## config.mk

```make
export PLATFORM = asap7
export DESIGN_NAME = cache_fill_fsm_flat
export DESIGN_NICKNAME = d
export VERILOG_FILES = /design/src/rtl/cache_fill_fsm_pkg.sv /design/src/rtl/cache_fill_fsm_if.sv /design/src/rtl/cache_fill_fsm_word_counter.sv /design/src/rtl/cache_fill_fsm.sv /design/src/flat_wrapper.sv
export SDC_FILE = /design/constraint.sdc
export NUM_CORES = 1
export LEC_CHECK = 0
export ABC_AREA = 1
export ABC_CLOCK_PERIOD_IN_PS = 330
export BUFFER_PORTS_ARGS = -buffer_cell BUFx2_ASAP7_75t_R
export CELL_PAD_IN_SITES_DETAIL_PLACEMENT = 0
export CELL_PAD_IN_SITES_GLOBAL_PLACEMENT = 1
export CORE_ASPECT_RATIO = 1.75
export CORE_MARGIN = 1
export CORE_UTILIZATION = 39
export CORNER = TC
export DETAILED_ROUTE_END_ITERATION = 10
export PLACE_DENSITY = 0.9
export RECOVER_POWER = 100
export SYNTH_ARGS = -nofsm -noshare
export SYNTH_HDL_FRONTEND = slang
export SYNTH_SLANG_ARGS = --single-unit
```

## constraint.sdc

```tcl
# times in ps, capacitances in fF
create_clock -name clk -period 330 [get_ports clk]
set_input_delay 16.5 -clock clk [delete_from_list [all_inputs] [get_ports clk]]
set_output_delay 16.5 -clock clk [all_outputs]
set_load 2 [all_outputs]
```

## src/rtl/cache_fill_fsm_pkg.sv

```systemverilog
// Shared cache definitions: fill FSM state encoding and block geometry.
package cache_fill_fsm_pkg;

    // Fill controller state encoding, shared with the cache controller.
    typedef enum logic {
        IDLE = 1'b0,
        FILL = 1'b1
    } fill_state_e;

    // 16-bit words fetched per cache block.
    localparam int unsigned CACHE_WORDS_PER_BLOCK = 8;

    // Width of the word offset within a block.
    localparam int unsigned CACHE_WORD_OFF_W = $clog2(CACHE_WORDS_PER_BLOCK);

    // Width of the byte offset within a block (16-byte blocks).
    localparam int unsigned CACHE_BYTE_OFF_W = 4;

endpackage

```

## src/rtl/cache_fill_fsm_if.sv

```systemverilog
// Miss/fill handshake bundle between the cache, main memory and the fill FSM.
interface cache_fill_fsm_if
    import cache_fill_fsm_pkg::*;
#(
    parameter int WORDS_PER_BLOCK = CACHE_WORDS_PER_BLOCK,
    parameter int ADDR_W          = 16
);
    localparam int OFF_W = $clog2(WORDS_PER_BLOCK);

    logic              miss_detected;
    logic [ADDR_W-1:0] miss_address;
    logic              memory_data_valid;
    logic [15:0]       memory_data;
    logic              fsm_busy;
    logic              memory_req;
    logic [ADDR_W-1:0] memory_address;
    logic              write_data_array;
    logic [15:0]       fill_data;
    logic [OFF_W-1:0]  fill_word;
    logic              write_tag_array;

    // Cache/memory side: reports misses, returns data, consumes fill commands.
    modport master (
        output miss_detected, miss_address, memory_data_valid, memory_data,
        input  fsm_busy, memory_req, memory_address, write_data_array,
               fill_data, fill_word, write_tag_array
    );

    // Fill FSM side.
    modport slave (
        input  miss_detected, miss_address, memory_data_valid, memory_data,
        output fsm_busy, memory_req, memory_address, write_data_array,
               fill_data, fill_word, write_tag_array
    );

endinterface

```

## src/rtl/cache_fill_fsm_word_counter.sv

```systemverilog
// Resettable up-counter with synchronous clear (priority) and enable.
module word_counter
    import cache_fill_fsm_pkg::*;
#(
    parameter int W = CACHE_WORD_OFF_W
) (
    input  logic         clk,
    input  logic         rst,
    input  logic         en,
    input  logic         clr,
    output logic [W-1:0] count
);

    // Count enabled cycles; clear wins over enable.
    always_ff @(posedge clk or posedge rst) begin
        if (rst) begin
            count <= '0;
        end else if (clr) begin
            count <= '0;
        end else if (en) begin
            count <= count + W'(1);
        end
    end

endmodule

```

## src/rtl/cache_fill_fsm.sv

```systemverilog
// Cache block fill controller: issues one word read per cycle for the missing
// block and writes returned words into the data array, tagging on the last.
module cache_fill_fsm
    import cache_fill_fsm_pkg::*;
#(
    parameter int WORDS_PER_BLOCK = CACHE_WORDS_PER_BLOCK,
    parameter int ADDR_W          = 16
) (
    input  logic             clk,
    input  logic             rst,
    cache_fill_fsm_if.slave  bus
);

    localparam int OFF_W      = $clog2(WORDS_PER_BLOCK);
    localparam int BYTE_OFF_W = CACHE_BYTE_OFF_W;
    localparam logic [OFF_W-1:0] LAST_WORD = OFF_W'(WORDS_PER_BLOCK - 1);

    fill_state_e       state;
    logic [ADDR_W-1:0] base;
    logic              issue_done;
    logic [OFF_W-1:0]  issue_cnt;
    logic [OFF_W-1:0]  recv_cnt;

    logic              in_fill;
    logic              issue_fire;
    logic              recv_fire;
    logic              last_recv;
    logic [ADDR_W-1:0] aligned_miss;

    // The counter cannot represent WORDS_PER_BLOCK itself, so issue_done marks
    // that all requests went out while issue_cnt wraps back to zero.
    assign in_fill      = (state == FILL);
    assign issue_fire   = in_fill && !issue_done;
    assign recv_fire    = in_fill && bus.memory_data_valid;
    assign last_recv    = recv_fire && (recv_cnt == LAST_WORD);
    assign aligned_miss = {bus.miss_address[ADDR_W-1:BYTE_OFF_W], {BYTE_OFF_W{1'b0}}};

    word_counter #(.W(OFF_W)) u_issue_cnt (
        .clk   (clk),
        .rst   (rst),
        .en    (issue_fire),
        .clr   (last_recv),
        .count (issue_cnt)
    );

    word_counter #(.W(OFF_W)) u_recv_cnt (
        .clk   (clk),
        .rst   (rst),
        .en    (recv_fire),
        .clr   (last_recv),
        .count (recv_cnt)
    );

    // State, block base and issue-complete flag; a miss seen on the final
    // receive restarts the fill at once with no idle cycle.
    always_ff @(posedge clk or posedge rst) begin
        if (rst) begin
            state      <= IDLE;
            base       <= '0;
            issue_done <= 1'b0;
        end else begin
            case (state)
                IDLE: begin
                    if (bus.miss_detected) begin
                        state      <= FILL;
                        base       <= aligned_miss;
                        issue_done <= 1'b0;
                    end
                end
                FILL: begin
                    if (last_recv) begin
                        issue_done <= 1'b0;
                        if (bus.miss_detected) begin
                            base <= aligned_miss;
                        end else begin
                            state <= IDLE;
                        end
                    end else if (issue_fire && (issue_cnt == LAST_WORD)) begin
                        issue_done <= 1'b1;
                    end
                end
                default: state <= IDLE;
            endcase
        end
    end

    // Outputs are decoded straight from registered state and memory inputs.
    always_comb begin
        bus.fsm_busy         = in_fill;
        bus.memory_req       = issue_fire;
        bus.memory_address   = '0;
        bus.write_data_array = recv_fire;
        bus.fill_data        = '0;
        bus.fill_word        = '0;
        bus.write_tag_array  = last_recv;
        if (issue_fire) begin
            bus.memory_address = base + ADDR_W'({issue_cnt, 1'b0});
        end
        if (recv_fire) begin
            bus.fill_data = bus.memory_data;
            bus.fill_word = recv_cnt;
        end
    end

endmodule

```

## src/flat_wrapper.sv

```systemverilog
// flat-port wrapper written by rule: the top's interface ports become plain ports
module cache_fill_fsm_flat import cache_fill_fsm_pkg::*;
#(
    parameter int WORDS_PER_BLOCK = CACHE_WORDS_PER_BLOCK,
    parameter int ADDR_W          = 16
)
  (clk, rst, bus_miss_detected, bus_miss_address, bus_memory_data_valid, bus_memory_data, bus_fsm_busy, bus_memory_req, bus_memory_address, bus_write_data_array, bus_fill_data, bus_fill_word, bus_write_tag_array);
  cache_fill_fsm_if #(.WORDS_PER_BLOCK(WORDS_PER_BLOCK), .ADDR_W(ADDR_W)) bus_i ();
  input  logic clk;
  input  logic rst;
  input wire logic [$bits(bus_i.miss_detected)-1:0] bus_miss_detected;
  input wire logic [$bits(bus_i.miss_address)-1:0] bus_miss_address;
  input wire logic [$bits(bus_i.memory_data_valid)-1:0] bus_memory_data_valid;
  input wire logic [$bits(bus_i.memory_data)-1:0] bus_memory_data;
  output wire logic [$bits(bus_i.fsm_busy)-1:0] bus_fsm_busy;
  output wire logic [$bits(bus_i.memory_req)-1:0] bus_memory_req;
  output wire logic [$bits(bus_i.memory_address)-1:0] bus_memory_address;
  output wire logic [$bits(bus_i.write_data_array)-1:0] bus_write_data_array;
  output wire logic [$bits(bus_i.fill_data)-1:0] bus_fill_data;
  output wire logic [$bits(bus_i.fill_word)-1:0] bus_fill_word;
  output wire logic [$bits(bus_i.write_tag_array)-1:0] bus_write_tag_array;
  assign bus_i.miss_detected = bus_miss_detected;
  assign bus_i.miss_address = bus_miss_address;
  assign bus_i.memory_data_valid = bus_memory_data_valid;
  assign bus_i.memory_data = bus_memory_data;
  assign bus_fsm_busy = bus_i.fsm_busy;
  assign bus_memory_req = bus_i.memory_req;
  assign bus_memory_address = bus_i.memory_address;
  assign bus_write_data_array = bus_i.write_data_array;
  assign bus_fill_data = bus_i.fill_data;
  assign bus_fill_word = bus_i.fill_word;
  assign bus_write_tag_array = bus_i.write_tag_array;
  cache_fill_fsm #(.WORDS_PER_BLOCK(WORDS_PER_BLOCK), .ADDR_W(ADDR_W)) u_core (.clk(clk), .rst(rst), .bus(bus_i));
endmodule
```

==> results of run 1 <==
[registers in the layout, indices dropped and copies added, names as in the netlist]
name                      count
u_core.u_issue_cnt.count      3
u_core.bus.fsm_busy           1
u_core.issue_done             1
u_core.u_recv_cnt.count       3
u_core.base                  12
[per-stage QoR]
step	setup slack, ps	total power (W)
floorplan	96.8	0.000371
global placement	60.5	0.000429
detailed placement	58.6	0.000431
CTS	57.3	0.000463
global route	25.9	0.000474
finish	40.8	0.000454
[cells in the mapped netlist]
library cell,count
AND2x2_ASAP7_75t_R,1
AND3x1_ASAP7_75t_R,17
AOI211x1_ASAP7_75t_R,1
AOI21x1_ASAP7_75t_R,1
AOI22x1_ASAP7_75t_R,1
BUFx2_ASAP7_75t_R,5
BUFx3_ASAP7_75t_R,1
BUFx4_ASAP7_75t_R,1
BUFx5_ASAP7_75t_R,1
BUFx6f_ASAP7_75t_R,3
DFFASRHQNx1_ASAP7_75t_R,20
INVx1_ASAP7_75t_R,21
INVx2_ASAP7_75t_R,2
INVx3_ASAP7_75t_R,1
NAND2x1_ASAP7_75t_R,7
NAND2x2_ASAP7_75t_R,12
NAND3x1_ASAP7_75t_R,14
NOR2x1_ASAP7_75t_R,19
NOR2x2_ASAP7_75t_R,2
OA21x2_ASAP7_75t_R,1
OAI21x1_ASAP7_75t_R,13
OR3x1_ASAP7_75t_R,1
TIEHIx1_ASAP7_75t_R,1
TIELOx1_ASAP7_75t_R,1
XOR2x2_ASAP7_75t_R,2
[per-layer routing]
| layer | part of all wire [%] | vias up | track usage (%) |
|---|---|---|---|
| M2 | 35 | 784 | 10.9 |
| M7 | 0 | - | 0 |
| M3 | 50 | 96 | 12.6 |
| M4 | 10 | 21 | 2.66 |
| M6 | 0 | 0 | 0 |
| M5 | 3.7 | 0 | 2.20 |
| M1 | - | 628 | - |
[placed cells by master (no fill, tap or decap)]
| cell type | instances |
|---|---|
| AND2x2_ASAP7_75t_R | 1 |
| OA21x2_ASAP7_75t_R | 1 |
| NAND3x1_ASAP7_75t_R | 14 |
| AOI21x1_ASAP7_75t_R | 1 |
| OR3x1_ASAP7_75t_R | 1 |
| TIELOx1_ASAP7_75t_R | 1 |
| XOR2x2_ASAP7_75t_R | 2 |
| INVx2_ASAP7_75t_R | 2 |
| NAND2x2_ASAP7_75t_R | 12 |
| NAND2x1_ASAP7_75t_R | 7 |
| TIEHIx1_ASAP7_75t_R | 20 |
| DFFASRHQNx1_ASAP7_75t_R | 20 |
| OAI21x1_ASAP7_75t_R | 13 |
| AOI22x1_ASAP7_75t_R | 1 |
| BUFx2_ASAP7_75t_R | 84 |
| INVx1_ASAP7_75t_R | 22 |
| BUFx3_ASAP7_75t_R | 2 |
| AND3x1_ASAP7_75t_R | 17 |
| AOI211x1_ASAP7_75t_R | 1 |
| NOR2x1_ASAP7_75t_R | 21 |
[power by group]
group,switching [W],internal (W),leakage [nW]
Combinational,0.000162,0.000113,14.4
Sequential,0.0000288,0.000120,3.48
Clock,0.0000205,0.00000952,0.205
[layout make-up]
class / count / area share (%)
well taps: 70 / 7.19
flip-flops and latches: 20 / 26.7
repair buffers: 83 / 21.4
multi-input cells: 92 / 36.9
tie cells: 21 / 3.23
clock buffers: 3 / 0.770
inverters: 24 / 3.80
[how the worst max path moves through the flow]
stage	slack, ps	end	cells past startpoint
after floorplan	97	u_core.base[4]	7
after global placement	61	u_core.base[8]	6
after detailed placement	59	u_core.base[8]	6
after CTS	57	u_core.base[9]	6
after global routing	26	u_core.base[4]	6
final	41	bus_write_tag_array	6
[cells by family after synthesis]
| group | share of synthesized area (%) |
|---|---|
| and+or+nand+nor | 40.1 |
| buffers and inverters | 10.8 |
| DFF | 37.0 |
| AOI/OAI and AO/OA | 10.0 |
| xor gates and xnor gates | 1.57 |
| other | 0.427 |
[worst max-delay path: stages (launching register included)]
cell                     delay, ps
DFFASRHQNx1_ASAP7_75t_R         67
INVx1_ASAP7_75t_R               31
NAND2x2_ASAP7_75t_R             29
NOR2x1_ASAP7_75t_R              30
NAND2x1_ASAP7_75t_R             31
INVx2_ASAP7_75t_R               14
BUFx2_ASAP7_75t_R               24
[what timing repair did]
item | in CTS | in global routing
hold endpoints to repair | 12 | 0
setup endpoints to repair | 0 | 0
hold buffers | 12 | 0
==> results.md, run 1 <==
* Yosys top cell area share at 37.0%
* Routed via count divided by cell count at 4.88
* DR WL M4 at 43 um
* Multi-input combinational cell area at 10.5 um^2
* Count of different cell masters after synthesis at 25
* Hold violation count in the final report at 0
* Global-route wire length before repair at 670 um
* Top cells by area in the synthesized netlist: DFFASRHQNx1_ASAP7_75t_R 37%, NAND3x1_ASAP7_75t_R 11%, NAND2x2_ASAP7_75t_R 8.5%
* Leakage dissipation at 18.0 nW
* Signal arrival time at the worst endpoint at 273 ps
* Post-synthesis instance total at 149
* Area after DPL at 27.5 um^2
* Detailed-route wire length at 410 um
* Max capacitance violation total at 0
* Portion of the post-synthesis area used by sequential elements at 37.0%
* Maximum number of pins on one net before global-route repair at 21
* Antenna diode instance count at 0
* Die width at 7.48 um
* Worst reg2reg setup slack at 41 ps
* Growth of design area from synthesis to finish at 38.6%
* Worst flop-to-flop path endpoint: u_core.base[4]
* Peak VDD IR at 5.62 mV
* CTS Root Cell: BUFx2_ASAP7_75t_R
* Category of the critical setup timing path: register to output port
* Die Area at 86.6 um^2
* Post-route core utilization at 55.7%
* Last weighted congestion value of the routability-driven placer at 0.497
* Run status: completed
* Setup skew after layout at 2.54 ps
* Max Fclk at 3460 MHz
* Count of TritonRoute iterations in the first routing pass at 2
* Overflow after GRT at 0
* Yosys Warn Count at 1
* Worst-case headroom to the max-slew limit at 47.2%
* Number of filler instances in the final layout at 274
* Power density normalized to cell area at 16000 nW/um^2
* Max-slew violation count at 0
* Clock tree from TritonCTS: done
* Launching element of the worst setup path: u_core.bus.fsm_busy
* CTS H-tree depth at 1
* Number of global-route vias before repair at 1557
* Fraction of layout cells with a size suffix above 1 at 42.8%
* M2 Routed Length at 145 um
* Avg WL per Cell at 1.31 um
* Row count at 35
* Tmin final at 289 ps
* Largest fanout on the critical path at 5
* TritonCTS sink count at 20
* Worst Path Required at 314 ps
* Share of the clock period used by the worst path at 87.6%
* Height of the die at 11.6 um
* Clock tree buffer depth at 2
* Unrepaired setup endpoints after global routing: no
* Sequential cell area at 7.58 um^2
* Worst-Skew Late Latency at 45 ps
* First-iteration detailed-routing DRC count at 20
* Hold Worst Slack at 5.67 ps
* Starting Density at 40.1%
* IO Pins at 75
* Worst Tran Pin Value at 169 ps
* Layout net count at 281
* FF-to-FF Start: u_core.bus.fsm_busy
* Endpoint class of the critical path: output port
* Vias at 1529
* M3 Wirelength at 204 um
* Buffer count from post-CTS setup fixing at 0
* Core Box Area at 51.0 um^2
* Sum of negative setup slack at 0 ps
* Post-cts resize count at 0
* Drt drc at 0
* Syn Area/Cell at 0.137 um^2
* Number of instances in the placed design at 298
* Worst reg-to-reg path cell count at 6
* Clock transition time at the flip-flop clock pins of the worst setup and hold paths at 32 ps
* Total of endpoints with negative setup slack in the final report at 0
* Worst setup SP type: register
* Number of port buffers at 69
* Post-synthesis cell type with the largest combined area: DFFASRHQNx1_ASAP7_75t_R
* Register bit count reported by yosys at 20
* DPL Wire Length at 329 um
* Synthesized area at 20.5 um^2
* Final std cell area, no fill at 28.4 um^2
* Count of antenna-violating nets left after detailed routing at 0
* Global Route Usage Sum at 5.83%
* Tightest Hold Check Type: input pin to async pin
* Number of non-filler instances in the completed layout at 313
* Number of buffers inserted during clock tree synthesis at 3
(Power assumes the default switching activity.)
==> inputs of run 2 (changes only) <==
--- a/config.mk
+++ b/config.mk
@@ -12,11 +12,13 @@
 export CELL_PAD_IN_SITES_GLOBAL_PLACEMENT = 1
 export CORE_ASPECT_RATIO = 1.75
 export CORE_MARGIN = 1
-export CORE_UTILIZATION = 39
+export CORE_UTILIZATION = 41
 export CORNER = TC
 export DETAILED_ROUTE_END_ITERATION = 10
 export PLACE_DENSITY = 0.9
 export RECOVER_POWER = 100
 export SYNTH_ARGS = -nofsm -noshare
 export SYNTH_HDL_FRONTEND = slang
+export SYNTH_HIERARCHICAL = 1
+export SYNTH_MINIMUM_KEEP_SIZE = 0
 export SYNTH_SLANG_ARGS = --single-unit
==> results.md, run 2 <==
* Run status: completed
* Cell with the largest stage delay on the worst path: DFFASRHQNx1_ASAP7_75t_R
* Critical path, cell by cell: INVx8 -> NAND3x1 -> NOR2x1 -> BUFx2
* Combinational power share at 64.8% (+4.2 points)
* Layout net count at 300 (+6.8%)
* Total of endpoints with negative setup slack in the final report at 0 (unchanged)
* Die Area at 93.6 um^2 (+8.0%)
* Vias at 1705 (+12%)
* Yosys Warn Count at 35 (+34)
* Core Box Area at 55.6 um^2 (+9.0%)
* Tightest Hold Check Type: input pin to register
* Height of the die at 12.1 um (+4.2%)
* Worst-case headroom to the max-slew limit at 51.8% (+4.5 points)
* Row count at 36 (+2.9%)
* Yosys top cell area share at 31.9% (-5.1 points)
* Avg WL per Cell at 1.42 um (+8.7%)
* DPL Wire Length at 376 um (+14%)
* TritonCTS sink count at 20 (unchanged)
* Global-route wire length before repair at 767 um (+14%)
* Total power at 0.000514 W (+13%)
* Most flops, register: u_core/base
* Post-synthesis instance total at 168 (+13%)
* First-iteration detailed-routing DRC count at 24 (+20%)
* Overflow after GRT at 0 (unchanged)
* Leading post-synthesis cells by instance count: 33 x AND3x1_ASAP7_75t_R, 24 x INVx1_ASAP7_75t_R, 20 x DFFASRHQNx1_ASAP7_75t_R
* Clock tree buffer depth at 2 (unchanged)
* Portion of the post-synthesis area used by sequential elements at 31.9% (-5.1 points)
* Routed via count divided by cell count at 5.09 (+4.2%)
* Worst stage delay on the critical path at 104 ps (+37 ps)
* Last weighted congestion value of the routability-driven placer at 0.532 (+7.0%)
* Hold worst-path end: u_core/base[4]
* Sum of negative setup slack at 0 ps (unchanged)
* Biggest registers after layout: u_core/base (12), u_core/u_issue_cnt/count (3), u_core/u_recv_cnt/count (3)
* Most frequently used flop master after synthesis: DFFASRHQNx1_ASAP7_75t_R
* Area after DPL at 30.5 um^2 (+11%)
* Die width at 7.75 um (+3.7%)
* Growth of design area from synthesis to finish at 33.5%
* Final std cell area, no fill at 31.7 um^2 (+12%)
* Leakage dissipation at 21.5 nW (+19%)
* Post-synthesis async set-or-reset flop share at 100% (unchanged)
* Worst Path Required at 314 ps (about the same)
* Max capacitance violation total at 0 (unchanged)
* Commonest cells after routing, fill and taps aside: 87 x BUFx2_ASAP7_75t_R, 33 x AND3x1_ASAP7_75t_R, 24 x INVx1_ASAP7_75t_R
* Fraction of power consumed by sequential logic at 28.6% (-4.2 points)
* Hold violation count in the final report at 0 (unchanged)
* Unrepaired setup endpoints after global routing: no
* Antenna diode instance count at 0 (unchanged)
* Clock transition time at the flip-flop clock pins of the worst setup and hold paths at 38 ps (+6 ps)
* Power density normalized to cell area at 16200 nW/um^2 (+1.4%)
* Top cells by area in the synthesized netlist: DFFASRHQNx1_ASAP7_75t_R 32%, AND3x1_ASAP7_75t_R 12%, NAND3x2_ASAP7_75t_R 11%
* Worst Tran Pin Value at 154 ps (-14.5 ps)
* Count of TritonRoute iterations in the first routing pass at 2 (unchanged)
* Drt drc at 0 (unchanged)
* Signal arrival time at the worst endpoint at 281 ps (+9 ps)
* Post-synthesis cell type with the largest combined area: DFFASRHQNx1_ASAP7_75t_R
* Number of flip-flops in the largest register at 12 (unchanged)
* Starting Density at 42.7% (+2.5 points)
* Share of the clock period used by the worst path at 90.2% (+2.6 points)
* Synthesized area at 23.8 um^2 (+16%)
* Switching power share of the total at 47.4% (+0.81 points)
* Max Fclk at 3360 MHz (-2.9%)
* Max-slew violation count at 0 (unchanged)
* Fraction of layout cells with a size suffix above 1 at 49.4% (+6.6 points)
* Maximum number of pins on one net before global-route repair at 38 (+81%)
* Number of buffers inserted during clock tree synthesis at 3 (unchanged)
* Syn Area/Cell at 0.141 um^2 (+2.8%)
* Net Sw Power at 0.000243 W (+15%)
* Global Route Usage Sum at 6.35% (+0.52 points)
* Worst reg-to-reg path cell count at 4 (-2)
* Setup skew after layout at 5.40 ps (+2.86 ps)
* Count of different cell masters after synthesis at 27 (+8.0%)
* Number of port buffers at 69 (unchanged)
* Part of the total power dissipated in the clock network at 6.6% (about the same)
* Category of the critical setup timing path: register to output port
* Worst flop-to-flop path endpoint: u_core/base[9]
* CTS Root Cell: BUFx2_ASAP7_75t_R
* Clock tree from TritonCTS: done
* Endpoint class of the critical path: output port
* Most frequently used cell type in the post-synthesis netlist: AND3x1_ASAP7_75t_R
* Hold Worst Slack at 1.53 ps (-4.14 ps)
* Launch instance of the worst min-delay path: bus_miss_address[4]
* Post-cts resize count at 0 (unchanged)
* Tmin final at 298 ps (+8.59 ps)
* Worst hold stages at 4
* Worst-Skew Late Latency at 48 ps (+3 ps)
* IO Pins at 75 (unchanged)
* FF-to-FF Start: u_core/bus.fsm_busy
* Internal Dissipation at 0.000270 W (+12%)
* Count of antenna-violating nets left after detailed routing at 0 (unchanged)
* Register bit count reported by yosys at 20 (unchanged)
* Number of global-route vias before repair at 1696 (+8.9%)
* Most common cell after layout, fill and taps aside: BUFx2_ASAP7_75t_R
* CTS H-tree depth at 1 (unchanged)
* Worst setup SP type: register
* Largest fanout on the critical path at 37 (+32)
* Peak VDD IR at 6.47 mV (+15%)
* Launching element of the worst setup path: u_core/bus.fsm_busy
* Detailed-route wire length at 477 um (+16%)
* Worst reg2reg setup slack at 49 ps (+8 ps)
-- run 2: area by class of cell --
cell class	instances	area, um^2
Clock inverter	1	0.0729
Fill cell	281	23.9
Sequential cell	20	7.58
Tap cell	72	2.10
Clock buffer	3	0.219
Inverter	31	1.63
Timing Repair Buffer	87	6.44
Multi-Input combinational cell	100	12.7
Tie cell	21	0.919
-- run 2: logic make-up (layout without fill, tap and decap cells) --
family          count (synthesis)  count (layout)  share of synthesized area (%)
buf+inv                        44             122                           13.1
compound gates                 20              20                           9.70
simple gates                   80              80                           44.5
flops                          20              20                           31.9
other cells                     4              21                          0.737
-- run 2: per-layer routing --
metal | track usage (%) | vias up | wire, um
M4 | 3.36 | 15 | 74
M6 | 0 | 0 | 0
M5 | 1.87 | 0 | 11
M7 | 0 | - | 0
M3 | 13.1 | 104 | 239
M2 | 12.8 | 899 | 151
M1 | - | 687 | -
-- run 2: critical path, delay by kind of cell, from the launching register on --
kind | cells | cell delay (ps)
buf+inv | 2 | 67
flops | 1 | 104
simple gates | 2 | 58
-- run 2: per-stage QoR --
| step | setup WS (ps) | util (%) | cells |
|---|---|---|---|
| 3_3_place_gp | 53.0 | 54.7 | 316 |
| 5_1_grt | 20.2 | 57.0 | 335 |
| 6_report | 32.2 | 57.0 | 335 |
| 3_5_place_dp | 51.8 | 54.7 | 316 |
| 4_1_cts | 38.2 | 57.2 | 335 |
| 2_1_floorplan | 71.8 | - | 185 |
-- run 2: timing repair --
item / in CTS / in global routing
hold buffers: 15 / 0
endpoints found under the hold margin: 32 / 0
setup buffers: 0 / 0
-- run 2: how the worst max path moves through the flow --
| stage | endpoint | slack (ps) | cells after the start |
|---|---|---|---|
| global route | bus_write_tag_array | 20 | 4 |
| detailed placement | u_core/base[8] | 52 | 4 |
| CTS | bus_write_tag_array | 38 | 4 |
| global placement | u_core/base[12] | 53 | 4 |
| finish | bus_write_tag_array | 32 | 4 |
| floorplan | u_core/base[10] | 72 | 7 |
-- run 2: power groups by stage --
stage | combinational [W] | sequential [W] | clock [W]
finish | 0.000333 | 0.000147 | 0.0000341
detailed placement | 0.000334 | 0.000150 | 0
CTS | 0.000338 | 0.000147 | 0.0000347
global placement | 0.000332 | 0.000149 | 0
global route | 0.000351 | 0.000149 | 0.0000364
floorplan | 0.000276 | 0.000148 | 0
==> inputs of run 3 (changes only) <==
--- a/config.mk
+++ b/config.mk
@@ -7,14 +7,14 @@
 export LEC_CHECK = 0
 export ABC_AREA = 1
 export ABC_CLOCK_PERIOD_IN_PS = 330
-export BUFFER_PORTS_ARGS = -buffer_cell BUFx2_ASAP7_75t_R
 export CELL_PAD_IN_SITES_DETAIL_PLACEMENT = 0
 export CELL_PAD_IN_SITES_GLOBAL_PLACEMENT = 1
 export CORE_ASPECT_RATIO = 1.75
 export CORE_MARGIN = 1
-export CORE_UTILIZATION = 41
+export CORE_UTILIZATION = 52
 export CORNER = TC
 export DETAILED_ROUTE_END_ITERATION = 10
+export DONT_BUFFER_PORTS = 1
 export PLACE_DENSITY = 0.9
 export RECOVER_POWER = 100
 export SYNTH_ARGS = -nofsm -noshare
==> results.md, run 3 (synthesis gave the netlist of run 2 again) <==
* Row count at 32 (-11%)
* Last weighted congestion value of the routability-driven placer at 0.520 (-2.3%)
* Cell with the largest stage delay on the worst path: DFFASRHQNx1_ASAP7_75t_R
* TritonCTS sink count at 20 (unchanged)
* Vias at 1600 (-6.2%)
* Die width at 7.11 um (-8.3%)
* Commonest cells after routing, fill and taps aside: 46 x BUFx2_ASAP7_75t_R, 33 x AND3x1_ASAP7_75t_R, 24 x INVx1_ASAP7_75t_R
* Clock transition time at the flip-flop clock pins of the worst setup and hold paths at 35 ps (-3 ps)
* Signal arrival time at the worst endpoint at 281 ps (about the same)
* IO Pins at 75 (unchanged)
* DPL Wire Length at 367 um (-2.5%)
* Tightest Hold Check Type: input pin to async pin
* Post-cts resize count at 0 (unchanged)
* Number of flip-flops in the largest register at 12 (unchanged)
* Run status: completed
* Worst-case setup margin in the final layout at 32.1 ps (-0.0984 ps)
* Max capacitance violation total at 0 (unchanged)
* Launching element of the worst setup path: u_core/bus.fsm_busy
* Clock tree buffer depth at 2 (unchanged)
* Number of global-route vias before repair at 1685 (-0.65%)
* Leakage dissipation at 19.1 nW (-11%)
* Max Fclk at 3360 MHz (about the same)
* Buffering stage count on the worst path with inverters included at 2 (unchanged)
* Global Route Usage Sum at 7.95% (+1.6 points)
* Largest delay share family, worst path: flip-flops
* Pre-CTS WS at 63.3 ps (+11.5 ps)
* FF-to-FF Start: u_core/bus.fsm_busy
* Worst-case headroom to the max-slew limit at 51.5% (-0.30 points)
* Starting Density at 54.2% (+11 points)
* Clock tree from TritonCTS: done
* Layout net count at 259 (-14%)
* Detailed-route wire length at 492 um (+3.1%)
* Worst flop-to-flop path endpoint: u_core/base[14]
* Share of the clock period used by the worst path at 90.3% (about the same)
* Count of TritonRoute iterations in the first routing pass at 3 (+1)
* Number of filler instances in the final layout at 243 (-14%)
* Max-slew violation count at 0 (unchanged)
* Worst reg-to-reg path cell count at 8 (+4)
* Avg WL per Cell at 1.72 um (+21%)
* Drt drc at 0 (unchanged)
* Count of antenna-violating nets left after detailed routing at 0 (unchanged)
* Peak VDD IR at 6.60 mV (+2.0%)
* Power density normalized to cell area at 17800 nW/um^2 (+9.8%)
* Overflow after GRT at 0 (unchanged)
* Category of the critical setup timing path: register to output port
* Total of endpoints with negative setup slack in the final report at 0 (unchanged)
* Hold violation count in the final report at 0 (unchanged)
* Biggest registers after layout: u_core/base (12), u_core/u_issue_cnt/count (3), u_core/u_recv_cnt/count (3)
* Tmin final at 298 ps (+0.0984 ps)
* First-iteration detailed-routing DRC count at 5 (-79%)
* CTS Root Cell: BUFx2_ASAP7_75t_R
* Height of the die at 10.9 um (-9.4%)
* Worst reg2reg setup slack at 34 ps (-15 ps)
* Fraction of layout cells with a size suffix above 1 at 40.1% (-9.3 points)
* Number of buffers inserted during clock tree synthesis at 3 (unchanged)
* Worst Path Required at 314 ps (about the same)
* Number of port buffers at 0 (-100%)
* CTS H-tree depth at 1 (unchanged)
* Most flops, register: u_core/base
* Critical path, cell by cell: INVx8 -> BUFx2 -> AND3x1
* Global-route wire length before repair at 799 um (+4.2%)
* Core Box Area at 43.9 um^2 (-21%)
* Worst stage delay on the critical path at 103 ps (about the same)
* Buffer count from post-CTS setup fixing at 0 (unchanged)
* Sum of negative setup slack at 0 ps (unchanged)
* Die Area at 77.8 um^2 (-17%)
* Setup skew after layout at 4.41 ps (-0.993 ps)
* Worst setup SP type: register
* Most common cell after layout, fill and taps aside: BUFx2_ASAP7_75t_R
* Endpoint class of the critical path: output port
* Growth of design area from synthesis to finish at 20.4%
* Antenna diode instance count at 0 (unchanged)
* Largest fanout on the critical path at 21 (-43%)
* Worst-Skew Late Latency at 46 ps (-2 ps)
* Unrepaired setup endpoints after global routing: no
* Routed via count divided by cell count at 5.59 (+9.9%)
* Worst Tran Pin Value at 155 ps (+0.968 ps)
* Cts-stage hold buffer count at 42 (+27)
* Maximum number of pins on one net before global-route repair at 22 (-42%)
-- run 3: worst min-delay path, stage by stage --
cell	delay (ps)
BUFx2_ASAP7_75t_R	16
BUFx2_ASAP7_75t_R	21
INVx1_ASAP7_75t_R	9
BUFx2_ASAP7_75t_R	21
-- run 3: final cells by class --
type | count | area [um^2] | share of cell area (%)
Tie cell | 21 | 0.919 | 3.21
Tap cell | 64 | 1.87 | 6.53
Inverter | 31 | 1.63 | 5.71
Timing Repair Buffer | 46 | 3.46 | 12.1
Sequential cell | 20 | 7.58 | 26.5
Clock buffer | 4 | 0.394 | 1.38
Multi-Input combinational cell | 100 | 12.7 | 44.6
-- run 3: report_power, final --
group / switching, W / total (W) / internal (W)
combinational: 0.000192 / 0.000320 / 0.000128
clock: 0.0000217 / 0.0000412 / 0.0000195
sequential: 0.0000270 / 0.000147 / 0.000120
-- run 3: stage by stage --
| step | cells | instance area [um^2] | total power [W] | hold WS (ps) | utilization (%) |
|---|---|---|---|---|---|
| 2_1_floorplan | 185 | 24.5 | 0.000423 | 2.04 | - |
| 3_3_place_gp | 240 | 25.3 | 0.000429 | 2.48 | 57.6 |
| 3_5_place_dp | 240 | 25.3 | 0.000437 | 2.81 | 57.6 |
| 4_1_cts | 286 | 28.7 | 0.000511 | 0.485 | 65.5 |
| 5_1_grt | 286 | 28.6 | 0.000529 | 3.69 | 65.2 |
| 6_report | 286 | 28.6 | 0.000508 | 4.74 | 65.2 |
-- run 3: how the worst max path moves through the flow --
stage                     slack, ps  cells past startpoint                     to
after floorplan                  72                      7        u_core/base[10]
after global routing             20                      3  bus_memory_address[1]
after global placement           67                      5         u_core/base[9]
after detailed placement         63                      5        u_core/base[10]
final                            32                      3  bus_memory_address[1]
after CTS                        40                      9        u_core/base[10]
-- run 3: metal layers --
metal  track usage, %  routed length, um  vias up
M7                  0                  0        -
M1                  -                  -      605
M2               13.8                126      864
M4               4.00                 74       22
M6                  0                  0        0
M3               18.2                273      109
M5               2.19                 17        0
